--- config.mk ---
export PLATFORM = asap7
export DESIGN_NAME = rx_byte_assembler
export DESIGN_NICKNAME = d
export VERILOG_FILES = /design/src/rtl/uart_hamming_pkg.sv /design/src/rtl/byte_fifo.sv /design/src/rtl/rx_byte_assembler.sv
export SDC_FILE = /design/constraint.sdc
export NUM_CORES = 1
export LEC_CHECK = 0
export BUFFER_PORTS_ARGS = -buffer_cell BUFx4_ASAP7_75t_R
export CAP_MARGIN = 20
export CORE_UTILIZATION = 50
export CORNER = TC
export CTS_CLUSTER_DIAMETER = 25
export CTS_CLUSTER_SIZE = 28
export DETAILED_ROUTE_END_ITERATION = 10
export PLACE_DENSITY = 0.7
export SLEW_MARGIN = 20
export SYNTH_ARGS = -nofsm -noshare
export SYNTH_HDL_FRONTEND = slang
export SYNTH_SLANG_ARGS = --single-unit
--- constraint.sdc ---
# times in ps, capacitances in fF
create_clock -name clk -period 330 [get_ports clk]
set_input_delay 99 -clock clk [delete_from_list [all_inputs] [get_ports clk]]
set_output_delay 99 -clock clk [all_outputs]
set_load 3 [all_outputs]
--- src/rtl/uart_hamming_pkg.sv ---
// Shared widths and assembler state encoding for the Hamming-decoded UART receive path.
package uart_hamming_pkg;
  localparam int NIBBLE_W   = 4;
  localparam int BYTE_W     = 8;
  localparam int SYNDROME_W = 3;

  typedef enum logic {
    WAIT_LO = 1'b0,
    WAIT_HI = 1'b1
  } asm_state_e;
endpackage

--- src/rtl/byte_fifo.sv ---
// First-word fall-through FIFO of assembled bytes; each entry is {corrected flag, byte}.
module byte_fifo
  import uart_hamming_pkg::*;
#(
  parameter int FIFO_DEPTH = 4,
  parameter int ENTRY_W    = BYTE_W + 1,
  parameter int LVL_W      = $clog2(FIFO_DEPTH + 1)
) (
  input  logic               clk,
  input  logic               rst_n,
  input  logic               push,
  input  logic [ENTRY_W-1:0] push_data,
  input  logic               pop,
  output logic [ENTRY_W-1:0] head,
  output logic [LVL_W-1:0]   level,
  output logic               drop
);
  localparam int PTR_W = (FIFO_DEPTH > 1) ? $clog2(FIFO_DEPTH) : 1;

  logic [ENTRY_W-1:0] mem_q [FIFO_DEPTH];
  logic [ENTRY_W-1:0] mem_d [FIFO_DEPTH];
  logic [PTR_W-1:0]   wr_ptr_q, wr_ptr_d;
  logic [PTR_W-1:0]   rd_ptr_q, rd_ptr_d;
  logic [LVL_W-1:0]   level_q, level_d;
  logic               empty, full, pop_ok, push_ok;

  always_comb begin
    empty   = (level_q == '0);
    full    = (level_q == LVL_W'(FIFO_DEPTH));
    pop_ok  = pop && !empty;
    // A full FIFO still accepts a push when the head leaves in the same cycle.
    push_ok = push && (!full || pop_ok);
    drop    = push && !push_ok;

    mem_d    = mem_q;
    wr_ptr_d = wr_ptr_q;
    rd_ptr_d = rd_ptr_q;
    level_d  = level_q;

    if (push_ok) begin
      mem_d[wr_ptr_q] = push_data;
      wr_ptr_d        = wr_ptr_q + 1'b1;
    end
    if (pop_ok) begin
      rd_ptr_d = rd_ptr_q + 1'b1;
    end
    case ({push_ok, pop_ok})
      2'b10:   level_d = level_q + 1'b1;
      2'b01:   level_d = level_q - 1'b1;
      default: level_d = level_q;
    endcase

    head  = empty ? '0 : mem_q[rd_ptr_q];
    level = level_q;
  end

  always_ff @(posedge clk or negedge rst_n) begin
    if (!rst_n) begin
      for (int i = 0; i < FIFO_DEPTH; i++) begin
        mem_q[i] <= '0;
      end
      wr_ptr_q <= '0;
      rd_ptr_q <= '0;
      level_q  <= '0;
    end else begin
      mem_q    <= mem_d;
      wr_ptr_q <= wr_ptr_d;
      rd_ptr_q <= rd_ptr_d;
      level_q  <= level_d;
    end
  end
endmodule

--- src/rtl/rx_byte_assembler.sv ---
// Pairs decoded nibbles (low first) into bytes, tracks corrections, abandons stale halves.
//   state   | meaning
//   WAIT_LO | idle, next nibble is the low half of a byte
//   WAIT_HI | low half held, waiting for high half; idle timer running
module rx_byte_assembler
  import uart_hamming_pkg::*;
#(
  parameter int FIFO_DEPTH     = 4,
  parameter int TIMEOUT_CYCLES = 1023
) (
  input  logic                               clk,
  input  logic                               rst_n,
  input  logic                               nib_valid,
  input  logic [NIBBLE_W-1:0]                nib_data,
  input  logic [SYNDROME_W-1:0]              nib_syndrome,
  input  logic                               byte_pop,
  output logic                               byte_ready,
  output logic [BYTE_W-1:0]                  byte_data,
  output logic                               byte_corrected,
  output logic [$clog2(FIFO_DEPTH+1)-1:0]    fifo_level,
  output logic                               overflow,
  output logic                               timeout,
  output logic [7:0]                         err_count
);
  localparam int LVL_W = $clog2(FIFO_DEPTH + 1);
  localparam int TMR_W = (TIMEOUT_CYCLES > 1) ? $clog2(TIMEOUT_CYCLES + 1) : 1;
  localparam logic [TMR_W-1:0] TMR_LAST = TMR_W'(TIMEOUT_CYCLES - 1);

  asm_state_e          state_q, state_d;
  logic [TMR_W-1:0]    timer_q, timer_d;
  logic [NIBBLE_W-1:0] lo_q, lo_d;
  logic                corr_q, corr_d;
  logic                timeout_q, timeout_d;
  logic                overflow_q, overflow_d;
  logic [7:0]          err_q, err_d;
  logic                nib_err, push, drop;
  logic [BYTE_W:0]     push_data, head;
  logic [LVL_W-1:0]    level;

  always_comb begin
    nib_err   = (nib_syndrome != '0);
    state_d   = state_q;
    timer_d   = timer_q;
    lo_d      = lo_q;
    corr_d    = corr_q;
    timeout_d = 1'b0;
    push      = 1'b0;
    push_data = {corr_q | nib_err, nib_data, lo_q};
    err_d     = err_q;

    // Counts every corrected nibble, even ones later dropped or abandoned.
    if (nib_valid && nib_err && (err_q != 8'hFF)) begin
      err_d = err_q + 8'd1;
    end

    case (state_q)
      WAIT_LO: begin
        if (nib_valid) begin
          lo_d    = nib_data;
          corr_d  = nib_err;
          timer_d = '0;
          state_d = WAIT_HI;
        end
      end
      WAIT_HI: begin
        if (nib_valid) begin
          push    = 1'b1;
          state_d = WAIT_LO;
        end else if (timer_q == TMR_LAST) begin
          timeout_d = 1'b1;
          timer_d   = '0;
          state_d   = WAIT_LO;
        end else begin
          timer_d = timer_q + 1'b1;
        end
      end
      default: state_d = WAIT_LO;
    endcase

    overflow_d = overflow_q | drop;
  end

  always_ff @(posedge clk or negedge rst_n) begin
    if (!rst_n) begin
      state_q    <= WAIT_LO;
      timer_q    <= '0;
      lo_q       <= '0;
      corr_q     <= 1'b0;
      timeout_q  <= 1'b0;
      overflow_q <= 1'b0;
      err_q      <= '0;
    end else begin
      state_q    <= state_d;
      timer_q    <= timer_d;
      lo_q       <= lo_d;
      corr_q     <= corr_d;
      timeout_q  <= timeout_d;
      overflow_q <= overflow_d;
      err_q      <= err_d;
    end
  end

  byte_fifo #(
    .FIFO_DEPTH (FIFO_DEPTH)
  ) u_fifo (
    .clk       (clk),
    .rst_n     (rst_n),
    .push      (push),
    .push_data (push_data),
    .pop       (byte_pop),
    .head      (head),
    .level     (level),
    .drop      (drop)
  );

  assign byte_ready     = (level != '0);
  assign byte_data      = head[BYTE_W-1:0];
  assign byte_corrected = head[BYTE_W];
  assign fifo_level     = level;
  assign overflow       = overflow_q;
  assign timeout        = timeout_q;
  assign err_count      = err_q;
endmodule

# Word-level counts from Yosys, hierarchy flattened
# Index checks and enable logic that the tools add are counted.
# totals
ff_bits	69
output_inout_bits	23
# op_classes
addsub	6
n_lt_le_gt_ge	3
eq_ne	7
n_mux	20
bitwise_logic	5
n_reduce_logical	16
# ops
op	n
bitwise mux 36 bit	1
2-to-1 mux 9 bit	4
2-to-1 mux 10 bit	3
one-hot mux 10 bit (2 select lines)	1
binary-select mux 9 bit (select 2 bit)	1
demux 9 bit (select 2 bit)	1
adder 10 x 1 -> 10 bit (second input constant)	1
equality test 10 bit (second input constant)	1
adder 8 x 1 -> 8 bit (second input constant)	1
!= test 8 bit (second input constant)	1
2-to-1 mux 1 bit	7
>= comparator 3 bit (second input constant)	2
logical AND 1 bit	6
NOT 2 -> 3 bit	2
one-hot mux 3 bit (2 select lines)	1
nonzero test 3 bit	2
adder 2 x 1 -> 2 bit (second input constant)	2
!= test 2 bit (second input constant)	2
AND reduction 2 bit	2
adder 3 x 1 -> 3 bit (second input constant)	1
equality test 3 bit (second input constant)	1
zero test 1 bit	3
zero test 3 bit	1
less-than comparator 3 x 1 -> 1 bit (second input constant)	1
other kinds (8)	9

# Logic depth before layout (Yosys ltp)
# Gate-level depths: netlist of the first run.
# logic_depth
ltp_word	8
ltp_mapped	7

# Modules after synthesis
# From an unflattened synthesis of the first run, not the netlist that was laid out.
# hier_totals
cells_unflattened	381
hier_area_um2	54.194
# modules_own_cells
module	instances	cells_each	area_each_um2	seq_area_each_um2
byte_fifo	1	252	35.182	16.300
rx_byte_assembler	1	129	19.012	9.856

# Least setup slack after synthesis of the first run
# Ideal clock, no wire load.
# synth_path
path_kind	register to output
from	register u_fifo.rd_ptr_q[1]
to	output byte_data[5]
arrival_ps	206.8
required_ps	231.0
path_slack_ps	24.2
path_stages_with_launch	6
n_path_buf	2
cell_sequence	DFFASRHQNx1 -> BUFx2 -> BUFx2 -> NAND2x1 -> OA211x2 -> OA21x2
# synth_via
elab_chain_len	5
# synth_lines
item	line_no	text
start: declaration	byte_fifo.sv:23	logic [PTR_W-1:0] rd_ptr_q, rd_ptr_d;
start signal: assignment	byte_fifo.sv:68	rd_ptr_q <= rd_ptr_d;
NOT 2 -> 3 bit (not written as such)	byte_fifo.sv:53	head = empty ? '0 : mem_q[rd_ptr_q];
binary-select mux 9 bit (select 2 bit)	byte_fifo.sv:53	
2-to-1 mux 9 bit (not written as such) (2 in series)	byte_fifo.sv:53	
2-to-1 mux 9 bit	byte_fifo.sv:53	
end: declaration	rx_byte_assembler.sv:18	output logic [BYTE_W-1:0] byte_data,
# No other way between the ends. The select of a mux whose other input is x is not followed.

# Final worst setup path of the first run
# layout_path
from	register u_fifo.rd_ptr_q[1]
to	output byte_data[4]
# Same word-level chain as after synthesis.

==> run summary, run 1 <==
Outcome: finished with violations
Failing checks: setup timing
RePlAce Congestion: 0.543
Max rail drop VDD: 8.54 mV
Mapped cell area: 53.9 um2
Synthesized flop and latch total: 69
Chip width: 12.4 um
I/O pin count: 34
Number of global-route vias before repair: 3512
Slew Limit Fails: 0
Total CTS buffers: 9
Syn Inst Count: 364
Proportion of layout cells with a drive suffix above 1: 30.0%
Least-Margin Pin Slew: 185 ps
Initial DRT Pass Iterations: 3
RSZ-0062 raised after global routing: yes
R2R Path Start: u_fifo.level[0]
Max cap viols: 0
WL final: 1.05 mm
Required @ worst endpoint: 231 ps
Top cells by area, synth: DFFASRHQNx1 48%, AND4x1 7.2%, AOI21x1 5.0%, NAND2x1 4.5%, OA211x2 4.1%
CTS tree: built
Power Density: 19700 mW/mm2
Initial Util: 51.0%
Full die area: 153 um2
Starting DRC count in detailed routing: 108
Hold Vio Cnt, Final: 0
Gr ovfl total: 0
Area after DPL: 61.4 um2
Final period util: 111%
Clk slew on worst S/H paths: 36 ps
Crit Path Class: register to output port
Hpwl dp: 659 um
DRT antenna net count: 0
FMAX: 2730 MHz
Global-route wire length before repair: 1.68 mm
P&R area growth vs syn: 21.1%
Worst EP arrival: 267 ps
# diodes: 0
Worst skew pair latency: 65 ps
Crit. End Element: output port
PnR Total Power: 1.29 mW
Synth top area share: 48.5%
Final net count: 480
Design Area, Final: 65.3 um2
Largest fanout on the critical path: 6
H-tree depth: 3
DR vias: 3737
Clock buffer depth: 2
Pre-CTS setup slack: 29.5 ps
R2r setup slk: 50 ps
Clock sinks: 69
Final Skew: 6.56 ps
Cells on worst reg2reg path: 6
Post-synth top area cell: DFFASRHQNx1
Synth cell types: 32
Syn Area/Cell: 0.148 um2
CTS hold repair buffers: 0
Final hold slack: 54.1 ps
Critical path startpoint category: register
Min-delay worst type: primary input to asynchronous set/reset pin
Row cnt: 38
Rel. slew slack: 42.2%
Die height: 12.4 um
Register area share after synthesis: 48.5%
Core footprint: 106 um2
WL per Instance: 1.91 um
IO buf count: 33
R2R Path End: u_fifo.mem_q[8]
Final setup vio count: 9
Worst Slack Setup Final: -36.2 ps
Root buf cell: BUFx2
All-layer global routing usage: 8.75%
Largest net degree at the start of global routing: 70
Drc violations: 0
Syn. warnings: 1
Tmin final: 366 ps
P_leak: 45.6 nW
Via density per instance: 6.79
[power by group]
part | internal, mW | switching [mW] | leakage, nW
sequential | 0.365 | 0.0818 | 12.3
clock | 0.0780 | 0.0866 | 1.93
combinational | 0.359 | 0.319 | 31.4
total | 0.802 | 0.487 | 45.6
[timing repair]
action                                  4_1_cts  5_1_grt
gates cloned                                  4        0
endpoints found under the setup margin       10       13
gates resized for setup                      32        6
setup buffers                                 5        0
pin swaps                                     8        3
[flip-flops by register name, indices dropped and copies added, names as in the netlist]
register and cells:
u_fifo.mem_q 36, u_fifo.level 3, state_q 1, err_count 8, lo_q 4, corr_q 1, overflow 1, timer_q 10
u_fifo.wr_ptr_q 2, timeout 1, u_fifo.rd_ptr_q 2
[how the worst max path moves through the flow]
stage,end,start,cells after the start,slack (ps)
finish,byte_data[4],u_fifo.rd_ptr_q[1],6,-36
global route,byte_data[2],u_fifo.rd_ptr_q[1],6,-50
CTS,byte_data[2],u_fifo.rd_ptr_q[1],6,-36
detailed placement,byte_data[7],u_fifo.rd_ptr_q[0],4,30
global placement,byte_data[5],u_fifo.rd_ptr_q[0],4,31
floorplan,byte_data[5],u_fifo.rd_ptr_q[1],5,24
[area by class of cell]
class	instances	area, um2
clock inverter	2	0.146
tie	69	3.02
tap	76	2.22
timing repair buffer	53	6.40
sequential	69	26.2
fill	564	40.5
inverter	47	2.13
clock buffer	14	1.49
multi-input combinational	220	23.8
[cells in the mapped netlist]
cell	n
DFFASRHQNx1	69
INVx1	46
AND4x1	38
NAND2x1	28
AOI21x1	23
AO21x1	20
OA211x2	19
BUFx2	18
OA21x2	15
OR3x1	13
AND2x2	9
XNOR2x2	9
AND3x1	8
OAI21x1	8
BUFx3	7
OR4x1	5
OR2x2	4
OR5x1	4
XOR2x2	4
AND2x4	2
AOI211x1	2
BUFx4f	2
OR4x2	2
AO211x2	1
AOI22x1	1
BUFx6f	1
INVx2	1
NAND3x1	1
NOR2x1	1
NOR3x1	1
OA31x2	1
TIEHIx1	1
[cell usage in the layout, fill, tap and decap left out]
cell type | netlist | routed
BUFx3 | 7 | 11
INVx3 | 0 | 2
AOI21x1 | 23 | 23
NAND3x2 | 0 | 2
BUFx12f | 0 | 3
AOI211x1 | 2 | 2
TIEHIx1 | 1 | 69
NOR3x1 | 1 | 1
NOR2x1 | 1 | 1
AO21x1 | 20 | 20
OR3x1 | 13 | 13
OAI21x1 | 8 | 8
BUFx10 | 0 | 2
OR2x2 | 4 | 4
AND2x4 | 2 | 2
INVx2 | 1 | 5
BUFx2 | 18 | 10
OR5x1 | 4 | 4
OA21x2 | 15 | 15
AND2x2 | 9 | 9
DFFASRHQNx1 | 69 | 69
OA211x2 | 19 | 19
AO211x2 | 1 | 1
INVx1 | 46 | 42
OA31x2 | 1 | 1
BUFx6f | 1 | 15
OR4x1 | 5 | 5
OR4x2 | 2 | 2
AOI22x1 | 1 | 1
NAND2x1 | 28 | 28
XNOR2x2 | 9 | 9
BUFx8 | 0 | 2
BUFx4 | 0 | 23
XOR2x2 | 4 | 4
BUFx4f | 2 | 1
AND3x1 | 8 | 8
AND4x1 | 38 | 38
[routing by layer]
layer / part of all wire, % / wire [um] / vias to the layer above / global-route usage, %
M7: 0 / 0 / - / 0
M6: 0 / 0 / 0 / 0
M5: 2.8 / 30 / 0 / 3.16
M4: 8.7 / 92 / 29 / 2.32
M3: 53 / 557 / 192 / 18.9
M2: 35 / 372 / 2117 / 18.4
M1: - / - / 1399 / -
[kinds of logic (layout without fill, tap and decap cells)]
kind of cell / count (synthesis) / in the layout / synth area share [%]
AND/OR/NAND/NOR: 116 / 117 / 20.8
flip-flops: 69 / 69 / 48.5
other: 1 / 69 / 0.0811
XOR/XNOR: 13 / 13 / 3.87
buffers and inverters: 75 / 116 / 8.11
AO/OA/AOI/OAI: 90 / 90 / 18.7
[worst max-delay path, cell delays in order (launching register included)]
cell and delay [ps]:
DFFASRHQNx1 65, BUFx6f 26, BUFx12f 21, NAND2x1 8, OA211x2 35, OA21x2 25, BUFx6f 18
[per-stage QoR]
step	TNS (ps)	utilization (%)	instances
5_1_grt	-438	61.7	550
4_1_cts	-317	61.6	550
3_5_place_dp	0	58.0	525
3_3_place_gp	0	58.0	525
6_report	-317	61.7	550
2_1_floorplan	0	-	432
No activity file was read; power rests on OpenSTA's default activity.
==> run 2, diff against run 1 <==
--- a/config.mk
+++ b/config.mk
@@ -9,3 +9,4 @@
 export CAP_MARGIN = 20
-export CORE_UTILIZATION = 50
+export CORE_MARGIN = 3
+export CORE_UTILIZATION = 35
 export CORNER = TC
@@ -14,3 +15,2 @@
 export DETAILED_ROUTE_END_ITERATION = 10
-export PLACE_DENSITY = 0.7
 export SLEW_MARGIN = 20
--- a/constraint.sdc
+++ b/constraint.sdc
@@ -4,2 +4,2 @@
 set_output_delay 99 -clock clk [all_outputs]
-set_load 3 [all_outputs]
+set_load 2 [all_outputs]
==> run 2 against run 1 <==
  * Largest power group unchanged
  * Clock skew fell by 2.8 ps
  * Sequential cell count did not move
  * Sequential share of layout area fell by 0.35 points
  * Largest cell class unchanged
  * The flow still finishes with violations (setup timing)
  * Fmax fell by 1.4%
  * Critical path type unchanged
  * Power rose by 0.24%
  * Via count rose by 2.8%
==> run summary, run 2 (synthesis gave the netlist of run 1 again) <==
Pre-CTS setup slack: 23.9 ps
Worst skew pair latency: 63 ps
Non-Filler Instances: 563
# diodes: 0
Core footprint: 150 um2
H-tree depth: 3
Drc violations: 0
Critical path startpoint category: register
Power Density: 19600 mW/mm2
Worst EP arrival: 272 ps
Global-route wire length before repair: 1.82 mm
Final net count: 481
Area after DPL: 61.7 um2
P_leak: 45.9 nW
Uppermost layer routed: M7
Max cap viols: 0
Tmin final: 371 ps
Min-delay worst type: primary input to asynchronous set/reset pin
Hpwl dp: 736 um
WL M3: 554 um
Die height: 18.4 um
Biggest register: u_fifo.mem_q
Proportion of layout cells with a drive suffix above 1: 29.6%
WL M2: 452 um
Clock buffer depth: 2
Final period util: 113%
Most frequent cells in the layout: 69 x DFFASRHQNx1, 69 x TIEHIx1, 44 x INVx1
Hold Vio Cnt, Final: 0
WL per Instance: 2.09 um
P&R area growth vs syn: 22.2%
Starting DRC count in detailed routing: 71
Via density per instance: 6.82
Max rail drop VDD: 3.70 mV
Final hold slack: 52.7 ps
Initial Util: 35.9%
Slowest CP cell: DFFASRHQNx1
Least-Margin Pin Slew: 199 ps
DR vias: 3842
Row cnt: 45
Inst Count DP: 538
RSZ-0062 raised after global routing: yes
FMAX: 2690 MHz
Fill cells: 760
Design Area, Final: 65.9 um2
Largest net degree at the start of global routing: 70
Crit path cell chain: BUFx6f > BUFx12f > NAND2x2 > OA211x2 > OA21x2 > BUFx6f
Crit. End Element: output port
Initial DRT Pass Iterations: 4
Largest fanout on the critical path: 6
Full die area: 339 um2
Wire length on M4: 141 um
Total CTS buffers: 9
Slew Limit Fails: 0
All-layer global routing usage: 4.20%
Clk slew on worst S/H paths: 21 ps
Failing checks: setup timing
FF+latch area: 26.2 um2
Area of the multi-input gates: 23.8 um2
Number of global-route vias before repair: 3484
CP peak stage delay: 70 ps
Crit Path Class: register to output port
Final Skew: 3.75 ps
Most used cell along the critical path: BUFx6f
Crit-path leading delay family: flip-flops
Chip width: 18.4 um
Worst Slack Setup Final: -41.4 ps
Rel. slew slack: 37.7%
Max reg flops: 36
Clock sinks: 69
CTS hold repair buffers: 0
Required @ worst endpoint: 231 ps
IO buf count: 33
I/O pin count: 34
Critical path buffer and inverter count: 3
Gr ovfl total: 0
Root buf cell: BUFx4
CTS tree: built
Final setup vio count: 9
DRT antenna net count: 0
Outcome: finished with violations
WL final: 1.18 mm
RePlAce Congestion: 0.528
==> run 2: routing by layer <==
metal,up-vias,GRT usage [%]
M6,2,0
M4,27,2.24
M3,256,7.88
M2,2156,9.42
M7,-,0.0993
M5,2,0.921
M1,1399,-
==> run 2: what timing repair did <==
item                                    4_1_cts  5_1_grt
pin swaps                                     4        4
endpoints found under the setup margin       10       11
setup buffers                                 4        1
cloned                                        6        0
resized for setup                            35        1
==> run 2: layout make-up <==
| cell class | count | area share [%] |
|---|---|---|
| clock buffers | 14 | 2.65 |
| repair buffers | 54 | 9.75 |
| tie cells | 69 | 4.58 |
| flip-flops and latches | 69 | 39.7 |
| well taps | 90 | 3.98 |
| multi-input cells | 220 | 36.2 |
| inverters | 47 | 3.19 |
==> run 2: power by group <==
| group | leakage (nW) | switching [mW] | internal (mW) |
|---|---|---|---|
| Combinational | 31.4 | 0.308 | 0.357 |
| Clock | 2.23 | 0.0814 | 0.0972 |
| Sequential | 12.3 | 0.0826 | 0.366 |
| Total | 45.9 | 0.472 | 0.820 |
==> run 2: worst paths after layout <==
check,from,endpoint,slack [ps],cells past startpoint
setup / recovery,u_fifo.rd_ptr_q[1],byte_data[4],-41,6
hold / removal,rst_n,u_fifo.mem_q[12],53,1
setup reg to reg,u_fifo.level[0],u_fifo.wr_ptr_q[1],43,6
hold reg to reg,u_fifo.mem_q[12],u_fifo.mem_q[12],57,1
max in group asynchronous,rst_n,err_count[0],217,1
min in group clk,u_fifo.mem_q[12],u_fifo.mem_q[12],57,1
==> run 2: per-stage QoR <==
step           total power [mW]  utilization [%]  setup TNS (ps)
4_1_cts                    1.30             43.7            -341
6_report                   1.29             43.9            -343
2_1_floorplan             0.879                -               0
3_5_place_dp               1.03             41.0               0
3_3_place_gp               1.02             41.0               0
5_1_grt                    1.35             43.9            -436
